### config.mk
export PLATFORM = asap7
export DESIGN_NAME = seq_mult
export DESIGN_NICKNAME = d
export VERILOG_FILES = /design/src/rtl/seq_mult.sv
export SDC_FILE = /design/constraint.sdc
export NUM_CORES = 1
export LEC_CHECK = 0
export BUFFER_PORTS_ARGS = -buffer_cell BUFx4_ASAP7_75t_R
export CAP_MARGIN = 0
export CORE_AREA = 1.2 1.2 13.7 13.9
export CORNER = TC
export DETAILED_ROUTE_END_ITERATION = 8
export DIE_AREA = 0 0 14.9 15.1
export SLEW_MARGIN = 30
export SYNTH_ARGS = -nofsm -noshare
export SYNTH_HDL_FRONTEND = slang
export SYNTH_SLANG_ARGS = --single-unit
### constraint.sdc
# times in ps, capacitances in fF
create_clock -name clk -period 520 [get_ports clk]
set_clock_uncertainty 10 [all_clocks]
set_input_delay 104 -clock clk [delete_from_list [all_inputs] [get_ports clk]]
set_output_delay 104 -clock clk [all_outputs]
set_load 2 [all_outputs]
### src/rtl/seq_mult.sv
// Sequential shift-add multiplier: one multiplier bit per cycle, unsigned or
// two's-complement operands, valid/ready handshake on both sides.
module seq_mult #(
   parameter int unsigned WIDTH = 8
) (
   input  logic               clk,
   input  logic               rst,
   input  logic               in_valid,
   output logic               in_ready,
   input  logic [WIDTH-1:0]   a,
   input  logic [WIDTH-1:0]   b,
   input  logic               signed_mode,
   output logic               out_valid,
   input  logic               out_ready,
   output logic [2*WIDTH-1:0] mul
);

   localparam int unsigned PW   = 2 * WIDTH;
   localparam int unsigned CntW = (WIDTH > 1) ? $clog2(WIDTH) : 1;
   localparam logic [CntW-1:0] LastCnt = CntW'(WIDTH - 1);

   typedef enum logic [1:0] {
      StIdle,
      StBusy,
      StDone
   } state_e;

   state_e          state_q, state_d;
   logic [PW-1:0]   mcand_q, mcand_d;   // multiplicand, extended to PW bits, shifted left per step
   logic [WIDTH-1:0] mplier_q, mplier_d; // multiplier, shifted right per step
   logic            sgn_q, sgn_d;
   logic [PW-1:0]   acc_q, acc_d;
   logic [CntW-1:0] cnt_q, cnt_d;
   logic [PW-1:0]   mul_q, mul_d;
   logic            last;
   logic [PW-1:0]   addend;

   // Next-state, datapath step and handshake outputs
   always_comb begin
      state_d   = state_q;
      mcand_d   = mcand_q;
      mplier_d  = mplier_q;
      sgn_d     = sgn_q;
      acc_d     = acc_q;
      cnt_d     = cnt_q;
      mul_d     = mul_q;
      in_ready  = 1'b0;
      out_valid = 1'b0;
      addend    = '0;
      last      = (cnt_q == LastCnt);

      unique case (state_q)
         StIdle: begin
            in_ready = 1'b1;
            if (in_valid) begin
               mcand_d  = signed_mode ? {{WIDTH{a[WIDTH-1]}}, a} : {{WIDTH{1'b0}}, a};
               mplier_d = b;
               sgn_d    = signed_mode;
               acc_d    = '0;
               cnt_d    = '0;
               state_d  = StBusy;
            end
         end
         StBusy: begin
            // The multiplier MSB carries weight -2^(WIDTH-1) in signed mode, so subtract it.
            if (mplier_q[0]) begin
               addend = (last && sgn_q) ? (~mcand_q + PW'(1)) : mcand_q;
            end
            acc_d    = acc_q + addend;
            mcand_d  = mcand_q << 1;
            mplier_d = mplier_q >> 1;
            cnt_d    = cnt_q + CntW'(1);
            if (last) begin
               mul_d   = acc_d;
               cnt_d   = '0;
               state_d = StDone;
            end
         end
         StDone: begin
            out_valid = 1'b1;
            if (out_ready) begin
               state_d = StIdle;
            end
         end
         default: state_d = StIdle;
      endcase
   end

   // State registers with synchronous reset
   always_ff @(posedge clk) begin
      if (rst) begin
         state_q  <= StIdle;
         mcand_q  <= '0;
         mplier_q <= '0;
         sgn_q    <= 1'b0;
         acc_q    <= '0;
         cnt_q    <= '0;
         mul_q    <= '0;
      end else begin
         state_q  <= state_d;
         mcand_q  <= mcand_d;
         mplier_q <= mplier_d;
         sgn_q    <= sgn_d;
         acc_q    <= acc_d;
         cnt_q    <= cnt_d;
         mul_q    <= mul_d;
      end
   end

   assign mul = mul_q;

endmodule

==> run summary <==
The flow ran to the end, and the final reports show no timing, DRC or antenna violations. Setup violations remaining at the end of the flow were counted as 0. The core region is 154 sq um. The total wire length after detailed routing is 1.42 mm. Setup repair after global routing left no endpoint under its margin. Combinational logic is responsible for 21.4% of the overall power.

The number of endpoints with negative hold slack in the final report was 0; the area added between synthesis and finish was 9.65%. Gates resized during post-CTS repair numbered 0. Via count of the first global-routing pass: 4,726. At the end of the flow, the number of nets in the layout was 603. The number of nets handed over by synthesis was 572.

The run gives 5,027 as the count of vias placed by the detailed router. Entering global routing, the biggest net connects 36 pins. The summed negative setup slack over all endpoints came out at 0 ps. The number of different library cells used by synthesis comes to 40. The share of flip-flops with an asynchronous set or reset after synthesis was 0%. The internal portion of the total power is 0.226 mW.

The H-tree generated during clock tree synthesis spans 3 levels. The run gives 550 as the post-synthesis cell count. The clock latency reported for the late side of the worst-skew pair is 62 ps, and the number of top-level pins is 39. Die area: 225 sq um. For the CTS buffer count, the log shows 9. Setup slack on the worst reg-to-reg path comes out at 56 ps. The critical path is of the flip-flop to flip-flop type.

The die is 14.9 um wide. The most used flip-flop cell after synthesis is DFFHQNx1. At the end of routability-driven placement, the weighted congestion stood at 0.567. The count of nets left with antenna violations once routing finished came out at 0. The maximum clock frequency is 2160 MHz. In this run switching power makes up 29.7% of total power. The run gives 0 as the remaining global-route overflow.

The tools report the synthesis warning total as 1. For the worst setup path, the data arrival time is 504 ps. The overall global routing resource usage is 7.86%. The first-pass GRT wire length is 2.30 mm, and the leakage power summed over all cells is 69.6 nW. STA classifies the critical path endpoint as a flip-flop. The library cells used most frequently in the layout, excluding fill and tap cells, are DFFHQNx1 (62), INVx1 (56), BUFx4 (47). Along the worst path, the maximum fanout reaches 14. The fraction of the cycle the final worst path needs was 89.2%; the number of register bits inferred by synthesis was 62.

The run gives 662 as the instance count after placement with tap cells included. The initial utilization of the core area, before any placement, comes to 44.7%. Startpoint class of the critical path: a flip-flop. The logs give 1.06 mm for the placed wire-length estimate and 62 for the TritonCTS sink count. Clock edge transition at the registers on the reported setup and hold paths: 20 ps. The sequential cell fraction of total power was 47.4%.

In this run the post-CTS setup repair buffer count came out at 0. The die is 15.1 um tall. Measured against its own limit, the worst slew margin works out to 61.9%. Across the VDD grid, the largest voltage drop is 1020 uV.

The number of port buffers was 38; the worst-margin pin slew was 122 ps. The number of standard cells in the layout, taps in and fillers out was 676; the power per cell area was 4270 nW/um^2. The fraction of the yosys area taken by sequential cells is 26.2%. Clock tree root driver cell: BUFx4. After the first detailed-routing iteration, the DRC count stood at 116.

The data required time of the worst path was 561 ps. Dividing the detail-routed wire length by the instance count gives 2.10 um. The number of vias per cell after detailed routing works out to 7.44. The ratio of cells with drive above 1 in the final layout is 31.8%, and the netlist area before placement is 68.9 sq um. The most common cell after layout, fill and taps aside was DFFHQNx1. In this run the core area contains 46 standard-cell rows.

The antenna cell count was 0; the total net switching power was 0.0958 mW. The layout has 817 filler cells. The worst hold-check path type is flip-flop to flip-flop. A synthesized cell averages 0.125 sq um. In this run the deepest clock path goes through 2 buffers. The sum of internal, switching and leakage power came out at 0.322 mW. The first TritonRoute pass finished after 4 iterations.

The part of the power in the clock network was 31.3%. The total of max-cap violations was 0. The cell area reported after detailed placement is 74.0 sq um. TritonCTS built the clock tree. The max-slew violation total from the final report came out at 0. The logs give 0 for the hold-fix buffer count after cts and 75.5 sq um for the final instance area. The final period demand of the worst path is 464 ps, and the post-detailed-route DRC marker count is 0. Cells fill 49.0% of the core in the end.
[cell type report]
cell class	count	area (sq um)	area share, %
sequential	62	18.1	23.9
tap	92	2.68	3.55
multi-input combinational	396	45.3	59.9
inverter	56	2.45	3.24
timing repair buffer	56	5.51	7.30
clock buffer	14	1.55	2.05
[layer usage]
metal | wire length (um) | up-vias | track usage [%]
M3 | 664 | 194 | 15.1
M7 | 0 | - | 0
M1 | - | 2040 | -
M6 | 0 | 0 | 0
M5 | 23 | 0 | 2.20
M4 | 105 | 18 | 2.17
M2 | 627 | 2775 | 18.6
[critical path, stage by stage, from the launching register on]
cell      delay, ps
DFFHQNx1         73
OR4x1            53
BUFx3            37
OR5x1            50
AND4x1           21
MAJx2            32
OR5x1            57
AO211x2          37
AO21x2           35
NAND2x1          12
AO221x1          31
[cells in the mapped netlist (6+ instances only)]
| cell type | count | area [sq um] |
|---|---|---|
| AND3x1 | 18 | 1.57 |
| NAND2x1 | 46 | 4.02 |
| AO32x1 | 14 | 1.63 |
| NOR3x1 | 6 | 0.962 |
| OR4x1 | 9 | 0.919 |
| AND5x1 | 10 | 1.17 |
| OAI21x1 | 9 | 1.05 |
| NAND3x1 | 6 | 0.962 |
| OA21x2 | 13 | 1.33 |
| INVx1 | 56 | 2.45 |
| OA211x2 | 25 | 2.92 |
| AND4x1 | 16 | 1.63 |
| NOR2x1 | 28 | 2.45 |
| BUFx2 | 28 | 2.04 |
| DFFHQNx1 | 62 | 18.1 |
| OA22x2 | 6 | 0.875 |
| AOI21x1 | 19 | 2.22 |
| AO31x2 | 7 | 1.63 |
| XNOR2x2 | 16 | 2.57 |
| AOI211x1 | 20 | 3.50 |
| OR3x1 | 33 | 2.89 |
| AND2x2 | 25 | 2.19 |
| AO21x1 | 29 | 2.54 |
[cell families after synthesis]
logic type	share of synthesized area, %
fa+ha+maj	1.25
xor+xnor	5.65
flops	26.2
compound gates	30.6
simple gates	28.2
buf+inv	8.04
[final timing paths]
| path | start | endpoint | cells after the start |
|---|---|---|---|
| worst max register to register | cnt_q[0]$_SDFFE_PP0P_ | mul[15]$_SDFFE_PP0P_ | 10 |
| worst max-delay path | cnt_q[0]$_SDFFE_PP0P_ | mul[15]$_SDFFE_PP0P_ | 10 |
| worst min register to register | mplier_q[2]$_SDFFE_PP0P_ | mplier_q[2]$_SDFFE_PP0P_ | 1 |
| worst min-delay path | mplier_q[2]$_SDFFE_PP0P_ | mplier_q[2]$_SDFFE_PP0P_ | 1 |
[power groups by stage]
stage	clock, mW	sequential (mW)	combinational, mW
global route	0.107	0.153	0.0723
finish	0.101	0.153	0.0688
CTS	0.103	0.153	0.0690
detailed placement	0	0.158	0.0689
floorplan	0	0.157	0.0609
global placement	0	0.158	0.0685
[sequential cells by signal, summed over array words and instances, names as in the netlist]
signal,flops
sgn_q,1
mplier_q,8
mul,16
cnt_q,3
acc_q,16
state_q,2
mcand_q,16
[stage by stage]
| step | setup slack, ps | hold slack [ps] |
|---|---|---|
| CTS | 57.1 | 48.0 |
| detailed placement | 56.8 | 47.0 |
| global route | 44.0 | 50.0 |
| floorplan | 29.4 | 45.4 |
| finish | 56.3 | 47.1 |
| global placement | 61.4 | 47.2 |
Power figures use the tool's default switching activity.
